[config.mk]
export PLATFORM = ihp-sg13g2
export DESIGN_NAME = multicycle_control
export DESIGN_NICKNAME = d
export VERILOG_FILES = /design/src/rtl/cpu_ctrl_pkg.sv /design/src/rtl/multicycle_control_decode.sv /design/src/rtl/multicycle_control.sv
export SDC_FILE = /design/constraint.sdc
export NUM_CORES = 1
export LEC_CHECK = 0
export BUFFER_PORTS_ARGS = -buffer_cell sg13g2_buf_4
export CAP_MARGIN = 20
export CORE_ASPECT_RATIO = 1.1
export CORE_UTILIZATION = 30
export CTS_BUF_LIST = sg13g2_buf_8 sg13g2_buf_16
export CTS_CLUSTER_SIZE = 5
export DETAILED_ROUTE_END_ITERATION = 10
export HOLD_SLACK_MARGIN = 0.08
export PLACE_DENSITY = 0.56
export SYNTH_ARGS = -nofsm -noshare
export SYNTH_HDL_FRONTEND = slang
export SYNTH_SLANG_ARGS = --single-unit
[constraint.sdc]
create_clock -name clk_i -period 1.2 [get_ports clk_i]
set_input_delay 0.12 -clock clk_i [delete_from_list [all_inputs] [get_ports clk_i]]
set_output_delay 0.12 -clock clk_i [all_outputs]
set_load 0.03 [all_outputs]
[src/rtl/cpu_ctrl_pkg.sv]
// rtl/cpu_ctrl_pkg.sv - shared constants and types for the multicycle control unit
//
// Purpose: opcode values, FSM state encoding, alu_op codes, alu_src_b and
// pc_source select codes, and the packed bundle of datapath control lines.
// The ALU control stage imports the same alu_op codes from here.
// Ports: none (package).

package cpu_ctrl_pkg;

  // Instruction opcodes (instruction bits [31:26])
  localparam logic [5:0] OP_RTYPE = 6'b000000;
  localparam logic [5:0] OP_LW    = 6'b100011;
  localparam logic [5:0] OP_SW    = 6'b101011;
  localparam logic [5:0] OP_BEQ   = 6'b000100;
  localparam logic [5:0] OP_J     = 6'b000010;
  localparam logic [5:0] OP_ADDI  = 6'b001000;

  // ALU operation class handed to the ALU control stage
  localparam logic [1:0] ALUOP_ADD   = 2'b00;
  localparam logic [1:0] ALUOP_SUB   = 2'b01;
  localparam logic [1:0] ALUOP_RTYPE = 2'b10;

  // ALU operand B select
  localparam logic [1:0] SRCB_REGB    = 2'b00;
  localparam logic [1:0] SRCB_FOUR    = 2'b01;
  localparam logic [1:0] SRCB_IMM     = 2'b10;
  localparam logic [1:0] SRCB_IMM_SH2 = 2'b11;

  // Next-PC select
  localparam logic [1:0] PCSRC_ALU    = 2'b00;
  localparam logic [1:0] PCSRC_ALUOUT = 2'b01;
  localparam logic [1:0] PCSRC_JUMP   = 2'b10;

  typedef enum logic [3:0] {
    S_FETCH    = 4'd0,
    S_DECODE   = 4'd1,
    S_MEMADR   = 4'd2,
    S_MEMREAD  = 4'd3,
    S_MEMWB    = 4'd4,
    S_MEMWRITE = 4'd5,
    S_EXECUTE  = 4'd6,
    S_ALUWB    = 4'd7,
    S_BRANCH   = 4'd8,
    S_JUMP     = 4'd9,
    S_ADDIEX   = 4'd10,
    S_ADDIWB   = 4'd11
  } state_t;

  typedef struct packed {
    logic       pc_write;
    logic       pc_write_cond;
    logic       ir_write;
    logic       mem_read;
    logic       mem_write;
    logic       reg_write;
    logic       i_or_d;
    logic       mem_to_reg;
    logic       reg_dst;
    logic       alu_src_a;
    logic [1:0] alu_src_b;
    logic [1:0] pc_source;
    logic [1:0] alu_op;
  } ctrl_t;

  function automatic logic is_known_opcode(input logic [5:0] op);
    return (op == OP_RTYPE) || (op == OP_LW) || (op == OP_SW) ||
           (op == OP_BEQ) || (op == OP_J) || (op == OP_ADDI);
  endfunction

  // States whose exit always retires the instruction (MEMWRITE retires only
  // on the cycle memory accepts the write, so it is handled separately).
  function automatic logic retires_on_exit(input state_t s);
    return (s == S_MEMWB) || (s == S_ALUWB) || (s == S_ADDIWB) ||
           (s == S_BRANCH) || (s == S_JUMP);
  endfunction

endpackage

[src/rtl/multicycle_control_decode.sv]
// rtl/multicycle_control_decode.sv - combinational state-to-datapath control decode
//
// Purpose: Moore decode of the current FSM state into every datapath strobe
// and mux select. Only FETCH looks at mem_ready, so the instruction register
// and PC update exactly on the cycle the instruction word arrives.
// Ports:
//   state_i      current FSM state
//   mem_ready_i  memory completed the current access this cycle
//   ctrl_o       packed control bundle (unlisted fields are 0)

module multicycle_control_decode
  import cpu_ctrl_pkg::*;
(
  input  state_t state_i,
  input  logic   mem_ready_i,
  output ctrl_t  ctrl_o
);

  always_comb begin
    ctrl_o = '0;
    case (state_i)
      S_FETCH: begin
        ctrl_o.mem_read  = 1'b1;
        ctrl_o.alu_src_b = SRCB_FOUR;
        ctrl_o.ir_write  = mem_ready_i;
        ctrl_o.pc_write  = mem_ready_i;
      end
      S_DECODE: begin
        // Precompute the branch target while the opcode is decoded
        ctrl_o.alu_src_b = SRCB_IMM_SH2;
      end
      S_MEMADR, S_ADDIEX: begin
        ctrl_o.alu_src_a = 1'b1;
        ctrl_o.alu_src_b = SRCB_IMM;
      end
      S_MEMREAD: begin
        ctrl_o.mem_read = 1'b1;
        ctrl_o.i_or_d   = 1'b1;
      end
      S_MEMWB: begin
        ctrl_o.reg_write  = 1'b1;
        ctrl_o.mem_to_reg = 1'b1;
      end
      S_MEMWRITE: begin
        ctrl_o.mem_write = 1'b1;
        ctrl_o.i_or_d    = 1'b1;
      end
      S_EXECUTE: begin
        ctrl_o.alu_src_a = 1'b1;
        ctrl_o.alu_op    = ALUOP_RTYPE;
      end
      S_ALUWB: begin
        ctrl_o.reg_write = 1'b1;
        ctrl_o.reg_dst   = 1'b1;
      end
      S_BRANCH: begin
        ctrl_o.alu_src_a     = 1'b1;
        ctrl_o.alu_op        = ALUOP_SUB;
        ctrl_o.pc_source     = PCSRC_ALUOUT;
        ctrl_o.pc_write_cond = 1'b1;
      end
      S_JUMP: begin
        ctrl_o.pc_write  = 1'b1;
        ctrl_o.pc_source = PCSRC_JUMP;
      end
      S_ADDIWB: begin
        ctrl_o.reg_write = 1'b1;
      end
      default: ctrl_o = '0;
    endcase
  end

endmodule

[src/rtl/multicycle_control.sv]
// rtl/multicycle_control.sv - multicycle datapath main control FSM
//
// Purpose: sequences each instruction through fetch, decode, execute, memory
// and writeback, holding in memory states until mem_ready, and drives all
// datapath controls. Holds the state register, next-state logic, the opcode
// latched in DECODE, and the illegal_op / instr_done pulse registers.
// Ports:
//   clk_i, rst_i            clock, asynchronous active-high reset
//   opcode_i[5:0]           instruction bits [31:26], sampled in DECODE
//   mem_ready_i             memory handshake for fetch / load / store
//   pc_write_o .. reg_write_o   datapath strobes
//   i_or_d_o .. alu_src_a_o     datapath mux selects
//   alu_src_b_o, pc_source_o    2-bit mux selects
//   alu_op_o                ALU operation class for the ALU control stage
//   illegal_op_o            one-cycle pulse after an unknown opcode decodes
//   instr_done_o            one-cycle pulse after an instruction retires
//   state_o[3:0]            current state, for debug

module multicycle_control
  import cpu_ctrl_pkg::*;
(
  input  logic       clk_i,
  input  logic       rst_i,
  input  logic [5:0] opcode_i,
  input  logic       mem_ready_i,
  output logic       pc_write_o,
  output logic       pc_write_cond_o,
  output logic       ir_write_o,
  output logic       mem_read_o,
  output logic       mem_write_o,
  output logic       reg_write_o,
  output logic       i_or_d_o,
  output logic       mem_to_reg_o,
  output logic       reg_dst_o,
  output logic       alu_src_a_o,
  output logic [1:0] alu_src_b_o,
  output logic [1:0] pc_source_o,
  output logic [1:0] alu_op_o,
  output logic       illegal_op_o,
  output logic       instr_done_o,
  output logic [3:0] state_o
);

  state_t     state_q, state_d;
  logic [5:0] opcode_q;
  logic       illegal_q, illegal_d;
  logic       done_q, done_d;
  ctrl_t      dec_ctrl;
  ctrl_t      ctrl;

  always_comb begin
    state_d = S_FETCH;
    case (state_q)
      S_FETCH:    state_d = mem_ready_i ? S_DECODE : S_FETCH;
      S_DECODE: begin
        case (opcode_i)
          OP_RTYPE:     state_d = S_EXECUTE;
          OP_LW, OP_SW: state_d = S_MEMADR;
          OP_BEQ:       state_d = S_BRANCH;
          OP_J:         state_d = S_JUMP;
          OP_ADDI:      state_d = S_ADDIEX;
          default:      state_d = S_FETCH;
        endcase
      end
      // Only LW and SW reach MEMADR, so the latched opcode picks between them
      S_MEMADR:   state_d = (opcode_q == OP_LW) ? S_MEMREAD : S_MEMWRITE;
      S_MEMREAD:  state_d = mem_ready_i ? S_MEMWB : S_MEMREAD;
      S_MEMWRITE: state_d = mem_ready_i ? S_FETCH : S_MEMWRITE;
      S_EXECUTE:  state_d = S_ALUWB;
      S_ADDIEX:   state_d = S_ADDIWB;
      default:    state_d = S_FETCH;
    endcase
  end

  assign illegal_d = (state_q == S_DECODE) && !is_known_opcode(opcode_i);
  assign done_d    = retires_on_exit(state_q) ||
                     ((state_q == S_MEMWRITE) && mem_ready_i);

  always_ff @(posedge clk_i or posedge rst_i) begin
    if (rst_i) begin
      state_q   <= S_FETCH;
      opcode_q  <= '0;
      illegal_q <= 1'b0;
      done_q    <= 1'b0;
    end else begin
      state_q   <= state_d;
      if (state_q == S_DECODE) begin
        opcode_q <= opcode_i;
      end
      illegal_q <= illegal_d;
      done_q    <= done_d;
    end
  end

  multicycle_control_decode u_decode (
    .state_i     (state_q),
    .mem_ready_i (mem_ready_i),
    .ctrl_o      (dec_ctrl)
  );

  // The state register resets to FETCH, whose decode asserts mem_read; the
  // outputs are masked so nothing reaches the datapath while reset is held.
  assign ctrl = rst_i ? '0 : dec_ctrl;

  assign pc_write_o      = ctrl.pc_write;
  assign pc_write_cond_o = ctrl.pc_write_cond;
  assign ir_write_o      = ctrl.ir_write;
  assign mem_read_o      = ctrl.mem_read;
  assign mem_write_o     = ctrl.mem_write;
  assign reg_write_o     = ctrl.reg_write;
  assign i_or_d_o        = ctrl.i_or_d;
  assign mem_to_reg_o    = ctrl.mem_to_reg;
  assign reg_dst_o       = ctrl.reg_dst;
  assign alu_src_a_o     = ctrl.alu_src_a;
  assign alu_src_b_o     = ctrl.alu_src_b;
  assign pc_source_o     = ctrl.pc_source;
  assign alu_op_o        = ctrl.alu_op;
  assign illegal_op_o    = illegal_q;
  assign instr_done_o    = done_q;
  assign state_o         = state_q;

endmodule

[ihp-sg13g2_excerpts/config.mk]
# Excerpt of ihp-sg13g2/config.mk
# The design's config.mk overrides what is set with ?=.
export DONT_USE_CELLS += \
sg13g2_lgcp_1 \
sg13g2_sighold \
sg13g2_slgcp_1 \
sg13g2_dfrbp_2
export MIN_ROUTING_LAYER    ?= Metal2
export MAX_ROUTING_LAYER    ?= Metal5
[ihp-sg13g2_excerpts/tech.lef]
# Excerpt of ihp-sg13g2/lef/sg13g2_tech.lef
LAYER Metal1
  TYPE ROUTING ;
  DIRECTION HORIZONTAL ;
  PITCH 0.42 ;
  WIDTH 0.16 ;
END Metal1
LAYER Metal2
  TYPE ROUTING ;
  DIRECTION VERTICAL ;
  PITCH 0.48 ;
  WIDTH 0.20 ;
END Metal2
LAYER Metal3
  TYPE ROUTING ;
  DIRECTION HORIZONTAL ;
  PITCH 0.42 ;
  WIDTH 0.20 ;
END Metal3
LAYER Metal4
  TYPE ROUTING ;
  DIRECTION VERTICAL ;
  PITCH 0.48 ;
  WIDTH 0.20 ;
END Metal4
LAYER Metal5
  TYPE ROUTING ;
  DIRECTION HORIZONTAL ;
  PITCH 0.42 ;
  WIDTH 0.20 ;
END Metal5
# Excerpt of ihp-sg13g2/lef/sg13g2_stdcell.lef
SITE CoreSite
  CLASS CORE ;
  SIZE 0.48 BY 3.78 ;
END CoreSite
[ihp-sg13g2_excerpts/setRC.tcl]
# Excerpt of ihp-sg13g2/setRC.tcl
# kohm/um and pF/um, for estimates until the routed wires are extracted.
set_layer_rc -layer Metal2 -resistance 2.53519E-03 -capacitance 1.69121E-04
set_layer_rc -layer Metal3 -resistance 1.54329E-03 -capacitance 1.82832E-04
set_layer_rc -layer Metal4 -resistance 6.31424E-04 -capacitance 1.66454E-04
set_layer_rc -layer Metal5 -resistance 6.84051E-04 -capacitance 8.57431E-05
set_wire_rc -signal -resistance 2.07259E-03 -capacitance 1.73072E-04
set_wire_rc -clock -resistance 2.48603E-03 -capacitance 1.44812E-04
[ihp-sg13g2_excerpts/cells.lib]
/* Excerpt of the cell library that the flow read, with its values unchanged. It holds, for a
   selection of cell families, the type with the most instances after synthesis (run 1). It also
   covers part of the worst setup path after synthesis (run 1). Delay tables are given for some arcs
   of that path, cut to the rows and columns near its slews and loads. The other tables are samples,
   cut to their first index points. Everything else is left out. */
/* ihp-sg13g2/lib/sg13g2_stdcell_typ_1p20V_25C.lib */
library (sg13g2_stdcell_typ_1p20V_25C) {
  delay_model : table_lookup;
  capacitive_load_unit (1,pf);
  leakage_power_unit : "1pW";
  time_unit : "1ns";
  voltage_unit : "1V";
  nom_temperature : 25;
  nom_voltage : 1.2;
  operating_conditions (sg13g2_stdcell_typ_1p20V_25C) {
    process : 1;
    temperature : 25;
    voltage : 1.2;
  }
  lu_table_template (TIMING_DELAY_7x7ds1) {
    variable_1 : input_net_transition;
    variable_2 : total_output_net_capacitance;
  }
  power_lut_template (passive_POWER_7x1ds1) {
    variable_1 : input_transition_time;
  }
  cell (sg13g2_buf_1) {
    area : 7.2576;
    cell_leakage_power : 110.317;
    pin (X) {
      direction : "output";
      function : "A";
      max_capacitance : 0.3;
      timing () {
        related_pin : "A";
        timing_sense : positive_unate;
        timing_type : combinational;
        cell_rise (TIMING_DELAY_7x7ds1) {
          index_1 ("0.0186, 0.0966, 0.174, 0.3294, 0.6408, 1.263");
          index_2 ("0.0234, 0.039");
          values ( \
            "0.115315, 0.158891", \
            "0.149228, 0.192875", \
            "0.170779, 0.214343", \
            "0.202704, 0.246186", \
            "0.249008, 0.292117", \
            "0.315172, 0.358203" \
          );
        }
      }
    }
    pin (A) {
      direction : "input";
      capacitance : 0.00226339;
    }
  }
  cell (sg13g2_buf_8) {
    area : 23.5872;
    pin (X) {
      direction : "output";
      function : "A";
      max_capacitance : 2.4;
      timing () {
        related_pin : "A";
        timing_sense : positive_unate;
        timing_type : combinational;
        cell_rise (TIMING_DELAY_7x7ds1) {
          index_1 ("0.0966, 0.174");
          index_2 ("0.001, 0.1872");
          values ( \
            "0.0936785, 0.167695", \
            "0.118276, 0.194256" \
          );
        }
      }
    }
    pin (A) {
      direction : "input";
      capacitance : 0.00856578;
    }
  }
  cell (sg13g2_dfrbpq_1) {
    area : 48.9888;
    cell_leakage_power : 510.516;
    pin (Q) {
      direction : "output";
      function : "IQ";
      max_capacitance : 0.3;
      timing () {
        related_pin : "CLK";
        timing_sense : non_unate;
        timing_type : rising_edge;
        cell_rise (TIMING_DELAY_7x7ds1) {
          index_1 ("0.0186, 0.0966");
          index_2 ("0.0234, 0.039");
          values ( \
            "0.221556, 0.264872", \
            "0.259702, 0.303134" \
          );
        }
      }
    }
    pin (CLK) {
      direction : "input";
      capacitance : 0.00276968;
      internal_power () {
        rise_power (passive_POWER_7x1ds1) {
          index_1 ("0.0186, 0.0966");
          values ( \
            "0.0110468, 0.0106605" \
          );
        }
      }
    }
    pin (D) {
      direction : "input";
      capacitance : 0.00141962;
    }
    pin (RESET_B) {
      direction : "input";
      capacitance : 0.00508666;
    }
    ff (IQ,IQN) {
      clear : "RESET_B'";
      clocked_on : "CLK";
      next_state : "D";
    }
  }
  cell (sg13g2_nand2_1) {
    area : 7.2576;
    pin (Y) {
      direction : "output";
      function : "!(A*B)";
      max_capacitance : 0.3;
      timing () {
        related_pin : "A";
        timing_sense : negative_unate;
        timing_type : combinational;
        cell_fall (TIMING_DELAY_7x7ds1) {
          index_1 ("0.0966, 0.174");
          index_2 ("0.001, 0.0234, 0.039");
          values ( \
            "0.0529312, 0.165599, 0.230177", \
            "0.0657727, 0.201198, 0.27019" \
          );
        }
      }
    }
    pin (A) {
      direction : "input";
      capacitance : 0.00288593;
    }
    pin (B) {
      direction : "input";
      capacitance : 0.00297812;
    }
  }
  cell (sg13g2_nor2_1) {
    area : 7.2576;
    cell_leakage_power : 82.9235;
    pin (Y) {
      direction : "output";
      function : "!(A+B)";
      max_capacitance : 0.3;
    }
    pin (A) {
      direction : "input";
      capacitance : 0.00304068;
    }
    pin (B) {
      direction : "input";
      capacitance : 0.00291906;
    }
  }
  cell (sg13g2_nor3_1) {
    area : 9.072;
    pin (Y) {
      direction : "output";
      function : "!(A+B+C)";
      max_capacitance : 0.3;
      timing () {
        related_pin : "C";
        timing_sense : negative_unate;
        timing_type : combinational;
        cell_rise (TIMING_DELAY_7x7ds1) {
          index_1 ("0.0186, 0.0966");
          index_2 ("0.0234, 0.039, 0.0648");
          values ( \
            "0.255903, 0.392517, 0.618077", \
            "0.28532, 0.42247, 0.648649" \
          );
        }
      }
    }
    pin (A) {
      direction : "input";
      capacitance : 0.00301098;
    }
    pin (B) {
      direction : "input";
      capacitance : 0.00302226;
    }
    pin (C) {
      direction : "input";
      capacitance : 0.00289876;
    }
  }
  cell (sg13g2_o21ai_1) {
    area : 9.072;
    cell_leakage_power : 126.64;
    pin (Y) {
      direction : "output";
      function : "!((A1+A2)*B1)";
      max_capacitance : 0.3;
    }
    pin (A1) {
      direction : "input";
      capacitance : 0.00337155;
    }
    pin (A2) {
      direction : "input";
      capacitance : 0.0033406;
    }
    pin (B1) {
      direction : "input";
      capacitance : 0.00320963;
    }
  }
}
# --- Cells and area after synthesis (run 1), for the excerpt's cell types ---
synth_cell_usage:
  columns: ["cell", "n", "total_area_um2"]
  rows:
  - ["dfrbpq_1", 12, 587.9]
  - ["o21ai_1", 12, 108.9]
  - ["nor2_1", 12, 87.1]
  - ["nor3_1", 8, 72.6]
  - ["buf_1", 7, 50.8]
  - ["nand2_1", 4, 29.0]
  - ["buf_8", 2, 47.2]
  - ["types not in the excerpt (22)", 52, 600.5]
  - ["all cells", 109, 1583.9]

# --- Worst setup path after synthesis (run 1), arc by arc ---
# No wires, ideal clock.
synth_path_start:
  path_type: "register -> output"
  launch_clock_arrival_ns: 0.0000
synth_path_arcs:
  columns: ["cell", "arc", "edge_in_out", "in_slew_ns", "fanout", "load_pF", "cell_delay_ns"]
  rows:
  - ["dfrbpq_1", "CLK -> Q", "rise -> rise", 0.0000, 2, 0.0387, 0.2549]
  - ["buf_8", "A -> X", "rise -> rise", 0.1644, 10, 0.0316, 0.1277]
  - ["buf_1", "A -> X", "rise -> rise", 0.0357, 10, 0.0320, 0.1468]
  - ["nand2_1", "A -> Y", "rise -> fall", 0.1384, 2, 0.0057, 0.0859]
  - ["nor3_1", "C -> Y", "fall -> rise", 0.0649, 3, 0.0346, 0.3715]
  - ["buf_1", "A -> X", "rise -> rise", 0.4584, 1, 0.0300, 0.2402]
synth_capture:
  arrival_ns: 1.2271
  required_ns: 1.0800
  slack_ns: -0.1471

==> flow_metrics.tcl, run 1 <==
set metrics [dict create \
    routed_wl_mm 3.47 \
    tap_cells 0 \
    path_class "reg -> out" \
    ys_top_cells_by_area "dfrbpq_1 (37%), mux2_1 (6.9%), o21ai_1 (6.9%)" \
    synth-seq-cells 12 \
    regArea_um2 590 \
    fmax_mhz 916 \
    critPathSlowestCell "dfrbpq_1" \
    hold_path_class "in -> reg" \
    via_count 847 \
    pwr-share-seq_pct 54.7 \
    cap_violations 0 \
    grt_max_degree 9 \
    period_needed_ns 1.09 \
    cts_tree "built" \
    dieArea_um2 11600 \
    postCtsSetupBuffers 0 \
    required_ns 1.08 \
    die_w_um 104 \
    relSlewSlack_pct 91.7 \
    clkPwrFrac_pct 21.7 \
    numCtsBuffers 3 \
    drtPass1Iterations 4 \
    syn_area_per_cell_um2 14.5 \
    antenna_cells 0 \
    drc_errors 0 \
    worst_setup_path_end_kind "output port" \
    switching_power_mw 0.283 \
    multi_input_area_um2 864 \
    yosys_warnings 1 \
    setup_slack_ns 0.108 \
    routabilityCongestion 0.526 \
    drive_above_1_share_pct 27.4 \
    cts_hold_buffers 0 \
    status "finished clean" \
    fin_setup_tns_ns 0 \
    syn_to_final_growth_pct 32.1 \
    fin_util_pct 42.4 \
    ant_nets 0 \
    rsz0062_at_grt "no" \
    cts_buffer_depth 2 \
    portBuffers 30 \
    synthesis.area_um2 1580 \
    path_cells "buf_1 > buf_1 > o21ai_1 > nor3_1 > buf_4" \
    worstSetupStartpointType "flop" \
    core_um2 4930 \
    grt_antenna_before_repair 0 \
    worst_pin_slew_ns 0.207 \
    hold_viol 0 \
    wl_metal3_mm 1.57 \
    ys_seq_area_share_pct 37.1 \
    nets 157 \
    dpl.hpwl_mm 2.92 \
    dr_wl_metal4_um 8 \
    clock_latency_ns 0.13 \
    intPower_mw 0.992 \
    fillCellCount 307 \
    netlist.area_leader.share_pct 37.1 \
    grt_pass1_wl_mm 5.54 \
    finalMaxSlewViolations 0 \
    wire_per_inst_um 23.8 \
    cts.sinks 12 \
    critical_path.most_common_cell "buf_1" \
    grt_pass1_vias 911 \
    cellLeakagePower_nw 191 \
    fanout_violations 0 \
    rows 19 \
    swShare_pct 22.2 \
    critPathMaxStageDelay_ns 0.24 \
    final-setup-viol-count 0 \
    grt_use_total_pct 4.27 \
    clock_skew_ns 0.00293 \
    path_max_fanout 7 \
    peakVddDrop_mv 1.80 \
    boundaryPins 31 \
    syn_nets 118 \
    synthesis.instances 109 \
    drt_iter0_markers 34 \
    worstPathArrival_ns 0.97 \
    vias_per_cell 5.80 \
    pwr-share-comb_pct 23.6 \
    synth_cell_types 29 \
    ctsRootBufferMaster "buf_8" \
    grt_overflow 0 \
    start_util_pct 32.1 \
    cts.htree.levels 1 \
    clk_pin_slew_ns 0.03 \
    yosys.area.top_type "dfrbpq_1" \
    die_h_um 111 \
    pre_cts_ws_ns 0.221 \
    min_period_over_period_pct 91.0 \
    power_density_nw_per_um2 609 \
    wl_metal2_mm 1.90 \
]
[what timing repair did]
item	in CTS	in global routing
resized for setup	0	2
endpoints found under the setup margin	0	4
hold endpoints to repair	0	0
[cell usage after synthesis, drive strengths merged]
master   n
and4     1
nor2    13
or2      4
xor2     2
or4      1
a21oi    3
o21ai   12
a22oi    3
xnor2    1
nor2b    3
nor4     7
nand2b   2
and3     2
nand4    1
mux2     6
inv      5
dfrbpq  12
buf     10
a221oi   2
and2     4
nor3     8
nand3    2
or3      1
nand2    4
[worst max-delay path: cells and delay by family, from the launching register on]
kind                   cells  cell delay, ns
buffers and inverters      3            0.43
DFF                        1            0.24
and+or+nand+nor            1            0.10
AOI/OAI and AO/OA          1            0.07
[cell usage in the layout, fill, tap and decap left out, drive strengths merged]
master  netlist  final
or3           1      1
nand2         4      4
nand4         1      1
buf          10     47
or4           1      1
mux2          6      6
nor2b         3      3
a221oi        2      2
xnor2         1      1
nor4          7      7
dfrbpq       12     12
inv           5      5
nor3          8      8
nand3         2      2
xor2          2      2
or2           4      4
and2          4      4
and3          2      2
and4          1      1
nor2         13     13
nand2b        2      2
a22oi         3      3
a21oi         3      3
o21ai        12     12
[power groups by stage]
stage	Clock, mW	Combinational [mW]	Sequential (mW)
2_1_floorplan	0	0.200	0.704
3_3_place_gp	0	0.299	0.700
3_5_place_dp	0	0.302	0.701
4_1_cts	0.282	0.303	0.697
5_1_grt	0.299	0.327	0.704
6_report	0.277	0.301	0.697
[through the flow]
step	cells	power [mW]	cell area [µm²]	hold slack (ns)
after detailed placement	143	1.00	2020	0.310
after global placement	143	0.999	2020	0.307
final	146	1.27	2090	0.192
after global routing	146	1.33	2090	0.192
after floorplan	109	0.904	1590	0.251
after CTS	146	1.28	2090	0.189
[logic make-up (layout without fill, tap and decap cells)]
family                    Yosys count  in the layout  share of synthesized area [%]
and+or+nand+nor                    53             53                           32.0
AOI/OAI and AO/OA                  20             20                           12.5
buffers and inverters              15             52                           8.82
DFF                                12             12                           37.1
muxes                               6              6                           6.87
xor gates and xnor gates            3              3                           2.75
[per-layer routing]
layer	GRT usage [%]	share of wire (%)	vias up
Metal1	-	-	469
Metal2	10.8	55	376
Metal3	6.74	45	2
Metal4	0	0.23	0
Metal5	0	0	-
[final cells by class]
cell class              instances  share of cell area (%)
repair buffers                 44                    25.8
multi-input cells              82                    41.3
inverters                       5                    1.30
clock buffers                   3                    3.38
flip-flops and latches         12                    28.2
[worst paths after layout]
| check | from | to | slack [ns] | depth (start not counted) |
|---|---|---|---|---|
| worst max-delay path | state_o[1] | alu_src_a_o | 0.11 | 5 |
| worst min-delay path | opcode_i[4] | opcode_q[4] | 0.19 | 2 |
| worst max register to register | state_o[3] | opcode_q[3] | 0.22 | 3 |
| worst min register to register | opcode_q[5] | opcode_q[5] | 0.32 | 1 |
| max in group asynchronous | rst_i | opcode_q[0] | 0.65 | 3 |
| min in group asynchronous | rst_i | state_o[3] | 0.38 | 2 |
[sequential cells by signal (all words and copies together) (netlist names)]
| signal | flops |
|---|---|
| illegal_op_o | 1 |
| instr_done_o | 1 |
| opcode_q | 6 |
| state_o | 4 |
(Power assumes the default switching activity.)
==> run 2: changes to the inputs <==
Settings changed: BUFFER_PORTS_ARGS -buffer_cell sg13g2_buf_4 to -buffer_cell sg13g2_buf_2.
==> flow_metrics.tcl, run 2 (same netlist as run 1, synthesis figures left out) <==
set metrics [dict create \
    status "finished clean" \
    final_common_cell "buf_2" \
    ctsRootBufferMaster "buf_8" \
    numCtsBuffers 3 \
    finalMaxSlewViolations 0 \
    final-setup-viol-count 0 \
    path_class "reg -> out" \
    required_ns 1.08 \
    multi_input_area_um2 864 \
    clk_pin_slew_ns 0.03 \
    pwr-share-comb_pct 22.5 \
    largest-register "opcode_q" \
    period_needed_ns 1.09 \
    largest_reg_flops 6 \
    vias_per_cell 5.96 \
    cellLeakagePower_nw 195 \
    grt_antenna_before_repair 0 \
    syn_to_final_growth_pct 21.4 \
    start_util_pct 32.1 \
    grt_overflow 0 \
    switching_power_mw 0.274 \
    peakVddDrop_mv 1.16 \
    via_count 864 \
    crit_end "pc_source_o[0]" \
    cts_buffer_depth 2 \
    pwr-share-seq_pct 55.8 \
    power_density_nw_per_um2 647 \
    die_h_um 111 \
    die_w_um 104 \
    clock_latency_ns 0.12 \
    swShare_pct 22.0 \
    grt_pass1_wl_mm 5.44 \
    startpoint "state_o[2]" \
    ant_nets 0 \
    portBuffers 30 \
    relSlewSlack_pct 92.0 \
    path_max_fanout 8 \
    fanout_violations 0 \
    rrSetupSlack_ns 0.21 \
    grt_use_total_pct 4.16 \
    reg2reg_from "state_o[2]" \
    worstPathArrival_ns 0.97 \
    cap_violations 0 \
    dieArea_um2 11600 \
    regArea_um2 588 \
    clkPwrFrac_pct 21.7 \
    rsz0062_at_grt "no" \
    wire_per_inst_um 23.6 \
    r2r_cells 3 \
    hold_path_class "in -> reg" \
    fmax_mhz 920 \
    fin_setup_tns_ns 0 \
    cts_tree "built" \
    worstSetupStartpointType "flop" \
    worst_setup_path_end_kind "output port" \
    grt_max_degree 9 \
    antenna_cells 0 \
    routed_wl_mm 3.42 \
    wl_metal2_mm 1.93 \
    cts_hold_buffers 0 \
    dpl.hpwl_mm 2.82 \
    hold_viol 0 \
    finalPower_mw 1.24 \
    drive_above_1_share_pct 28.3 \
    r2r_end "opcode_q[4]" \
    cts.htree.levels 1 \
    rows 19 \
    tap_cells 0 \
    boundaryPins 31 \
    dr_wl_metal4_um 41 \
    core_um2 4930 \
    clock_skew_ns 0.000304 \
    drc_errors 0 \
    routabilityCongestion 0.523 \
    wl_metal3_mm 1.44 \
    hold_depth 2 \
    worst_pin_slew_ns 0.201 \
    cts.sinks 12 \
    drtPass1Iterations 4 \
    min_period_over_period_pct 90.6 \
    grt_pass1_vias 916 \
    fillCellCount 331 \
    intPower_mw 0.970 \
    nets 156 \
    drt_iter0_markers 49 \
    layout_common_cells "buf_2 (34), nor2_1 (12), o21ai_1 (12), dfrbpq_1 (12), buf_1 (9)" \
]
[run 2: layer usage]
| layer | vias to the layer above | share of wire [%] | global-route usage [%] |
|---|---|---|---|
| Metal4 | 2 | 1.2 | 0 |
| Metal2 | 381 | 57 | 11.1 |
| Metal5 | - | 0.088 | 0 |
| Metal3 | 12 | 42 | 6.21 |
| Metal1 | 469 | - | - |
[run 2: critical path, stage by stage, from the launching register on]
cell and delay, ns:
dfrbpq_1 0.24, buf_2 0.15, nor2_1 0.09, nand2_1 0.10, nor3_2 0.12, buf_2 0.15
[run 2: power by group through the flow]
stage | combinational (mW) | clock, mW | sequential [mW]
CTS | 0.281 | 0.274 | 0.696
floorplan | 0.200 | 0 | 0.704
detailed placement | 0.280 | 0 | 0.701
finish | 0.280 | 0.271 | 0.694
global placement | 0.277 | 0 | 0.698
global route | 0.308 | 0.282 | 0.704
[run 2: what timing repair did]
action                                  in CTS  in global routing
endpoints found under the setup margin       0                  5
resized for setup                            0                  2
setup buffers                                0                  0
[run 2: worst min path at each step]
stage           startpoint          end  slack [ns]
6_report       opcode_i[4]  opcode_q[4]        0.21
5_1_grt        opcode_i[5]  opcode_q[5]        0.21
4_1_cts        opcode_i[4]  opcode_q[4]        0.20
3_5_place_dp   opcode_q[5]  opcode_q[5]        0.31
3_3_place_gp   opcode_q[3]  opcode_q[3]        0.31
2_1_floorplan  opcode_i[0]  opcode_q[0]        0.25
[run 2: final cells by class]
cell class              instances  share of cell area [%]
multi-input cells              82                    44.9
flip-flops and latches         12                    30.6
repair buffers                 43                    19.4
clock buffers                   3                    3.68
inverters                       5                    1.42
[run 2: per-stage QoR]
stage	hold slack [ns]	utilization (%)	area (µm²)	setup slack, ns	cells
finish	0.205	39.0	1920	0.113	145
detailed placement	0.309	37.5	1850	0.202	142
CTS	0.202	38.9	1920	0.0591	145
floorplan	0.251	-	1590	0.0260	109
global placement	0.310	37.5	1850	0.222	142
global route	0.209	39.0	1920	0.0179	145
==> run 3: changes to the inputs <==
Settings changed: PLACE_DENSITY 0.56 to 0.58.
Clock period 1.2 ns to 0.9 ns, I/O delays scaled along.
==> flow_metrics.tcl, run 3 (same netlist as run 1, synthesis figures left out) <==
set metrics [dict create \
    startpoint "state_o[2]" \
    crit_end "pc_source_o[0]" \
    portBuffers 30 \
    cts.sinks 12 \
    vias_per_cell 5.62 \
    r2r_end "illegal_op_o" \
    hold_path_class "in -> reg" \
    r2r_cells 5 \
    clk_pin_slew_ns 0.03 \
    final_common_cell "buf_2" \
    final-setup-viol-count 21 \
    core_um2 4930 \
    regArea_um2 595 \
    die_w_um 104 \
    fanout_violations 0 \
    drtPass1Iterations 4 \
    dpl.hpwl_mm 2.87 \
    fmax_mhz 1030 \
    grt_antenna_before_repair 0 \
    grtUsagemetal3_pct 6.68 \
    status "complete, but fails checks" \
    setup_slack_ns -0.0744 \
    finalPower_mw 1.85 \
    syn_to_final_growth_pct 58.2 \
    drt_iter0_markers 41 \
    cts_hold_buffers 0 \
    largest-register "opcode_q" \
    period_needed_ns 0.974 \
    worst_pin_slew_ns 0.159 \
    fillCellCount 297 \
    wire_per_inst_um 23.3 \
    grt_overflow 0 \
    numCtsBuffers 3 \
    grt_max_degree 9 \
    routed_wl_mm 3.90 \
    worstPathArrival_ns 0.88 \
    finalMaxSlewViolations 0 \
    largest_reg_flops 6 \
    antenna_cells 0 \
    metal2_usage_pct 13.0 \
    use_metal4_pct 0 \
    grt.busiest_layer "Metal2" \
    drive_above_1_share_pct 47.3 \
    grt_pass1_vias 978 \
    rsz0062_at_grt "yes" \
    worstSetupStartpointType "flop" \
    dieArea_um2 11600 \
    peakVddDrop_mv 3.63 \
    rows 19 \
    routabilityCongestion 0.563 \
    grt_use_total_pct 4.72 \
    clock_latency_ns 0.13 \
    min_period_over_period_pct 108 \
    cts_tree "built" \
    path_max_fanout 8 \
    pre_cts_ws_ns 0.00498 \
    tap_cells 0 \
    hold_viol 0 \
    path_class "reg -> out" \
    cap_violations 0 \
    die_h_um 111 \
    boundaryPins 31 \
    violations "negative setup slack" \
    via_count 938 \
    fin_util_pct 50.8 \
    rrSetupSlack_ns -0.02 \
    drc_errors 0 \
    nets 177 \
    layout_common_cells "buf_2 (33), buf_8 (17), buf_1 (15), o21ai_1 (12), nor2_1 (10)" \
    power_density_nw_per_um2 739 \
    ant_nets 0 \
    fin_setup_tns_ns -0.675 \
    required_ns 0.81 \
    worst_setup_path_end_kind "output port" \
    relSlewSlack_pct 93.6 \
    cellLeakagePower_nw 172 \
    ctsRootBufferMaster "buf_8" \
    cts_buffer_depth 2 \
    reg2reg_from "state_o[0]" \
    start_util_pct 32.1 \
    hold_ws_ns 0.174 \
    multi_input_area_um2 969 \
    cts.htree.levels 1 \
    grt_pass1_wl_mm 6.13 \
    clock_skew_ns 0.00124 \
]
-- run 3: cell types whose count changed in the layout (fill, tap and decap cells not counted), moves of 3 or more --
cell,before,now
buf_1,9,15
nor3_1,7,4
buf_8,3,17
dfrbpq_2,0,4
dfrbpq_1,12,8
nor3_2,1,4
nor4_1,6,1
nor4_2,1,6
-- run 3: through the flow --
step | area (µm²) | cells
after global placement | 2000 | 148
after CTS | 2350 | 163
after floorplan | 1700 | 109
final | 2510 | 167
after global routing | 2510 | 167
after detailed placement | 2000 | 148
-- run 3: routing by layer --
| layer | wire (µm) | vias to the layer above |
|---|---|---|
| Metal4 | 26 | 0 |
| Metal2 | 2330 | 417 |
| Metal5 | 0 | - |
| Metal3 | 1540 | 8 |
| Metal1 | - | 513 |
-- run 3: how the worst min path moves through the flow --
stage | slack (ns) | cells after the start | endpoint | startpoint
finish | 0.17 | 2 | opcode_q[4] | opcode_i[4]
global placement | 0.30 | 2 | opcode_q[4] | opcode_i[4]
CTS | 0.17 | 2 | opcode_q[5] | opcode_i[5]
global route | 0.17 | 2 | opcode_q[0] | opcode_i[0]
floorplan | 0.22 | 1 | opcode_q[0] | opcode_i[0]
detailed placement | 0.31 | 2 | opcode_q[4] | opcode_i[4]
-- run 3: timing repair --
action,in CTS,in global routing
resized for setup,28,16
setup buffers,11,5
pin swaps,3,16
setup endpoints to repair,17,28
-- run 3: area by class of cell --
| cell class | count | area share (%) |
|---|---|---|
| Sequential cell | 12 | 23.8 |
| Multi-Input combinational cell | 82 | 38.7 |
| Inverter | 5 | 1.45 |
| Clock inverter | 1 | 0.217 |
| Clock buffer | 3 | 2.82 |
| Timing Repair Buffer | 64 | 33.1 |
-- run 3: critical path, cell delays in order (launching register included) --
cell      delay, ns
dfrbpq_2       0.19
buf_8          0.08
buf_16         0.08
nor2_2         0.07
nand2_2        0.07
nor3_2         0.12
buf_2          0.15
-- run 3: power breakdown --
part | total (mW) | internal (mW) | switching (mW)
registers | 0.930 | 0.880 | 0.0498
clock network | 0.375 | 0.249 | 0.126
logic | 0.547 | 0.295 | 0.252
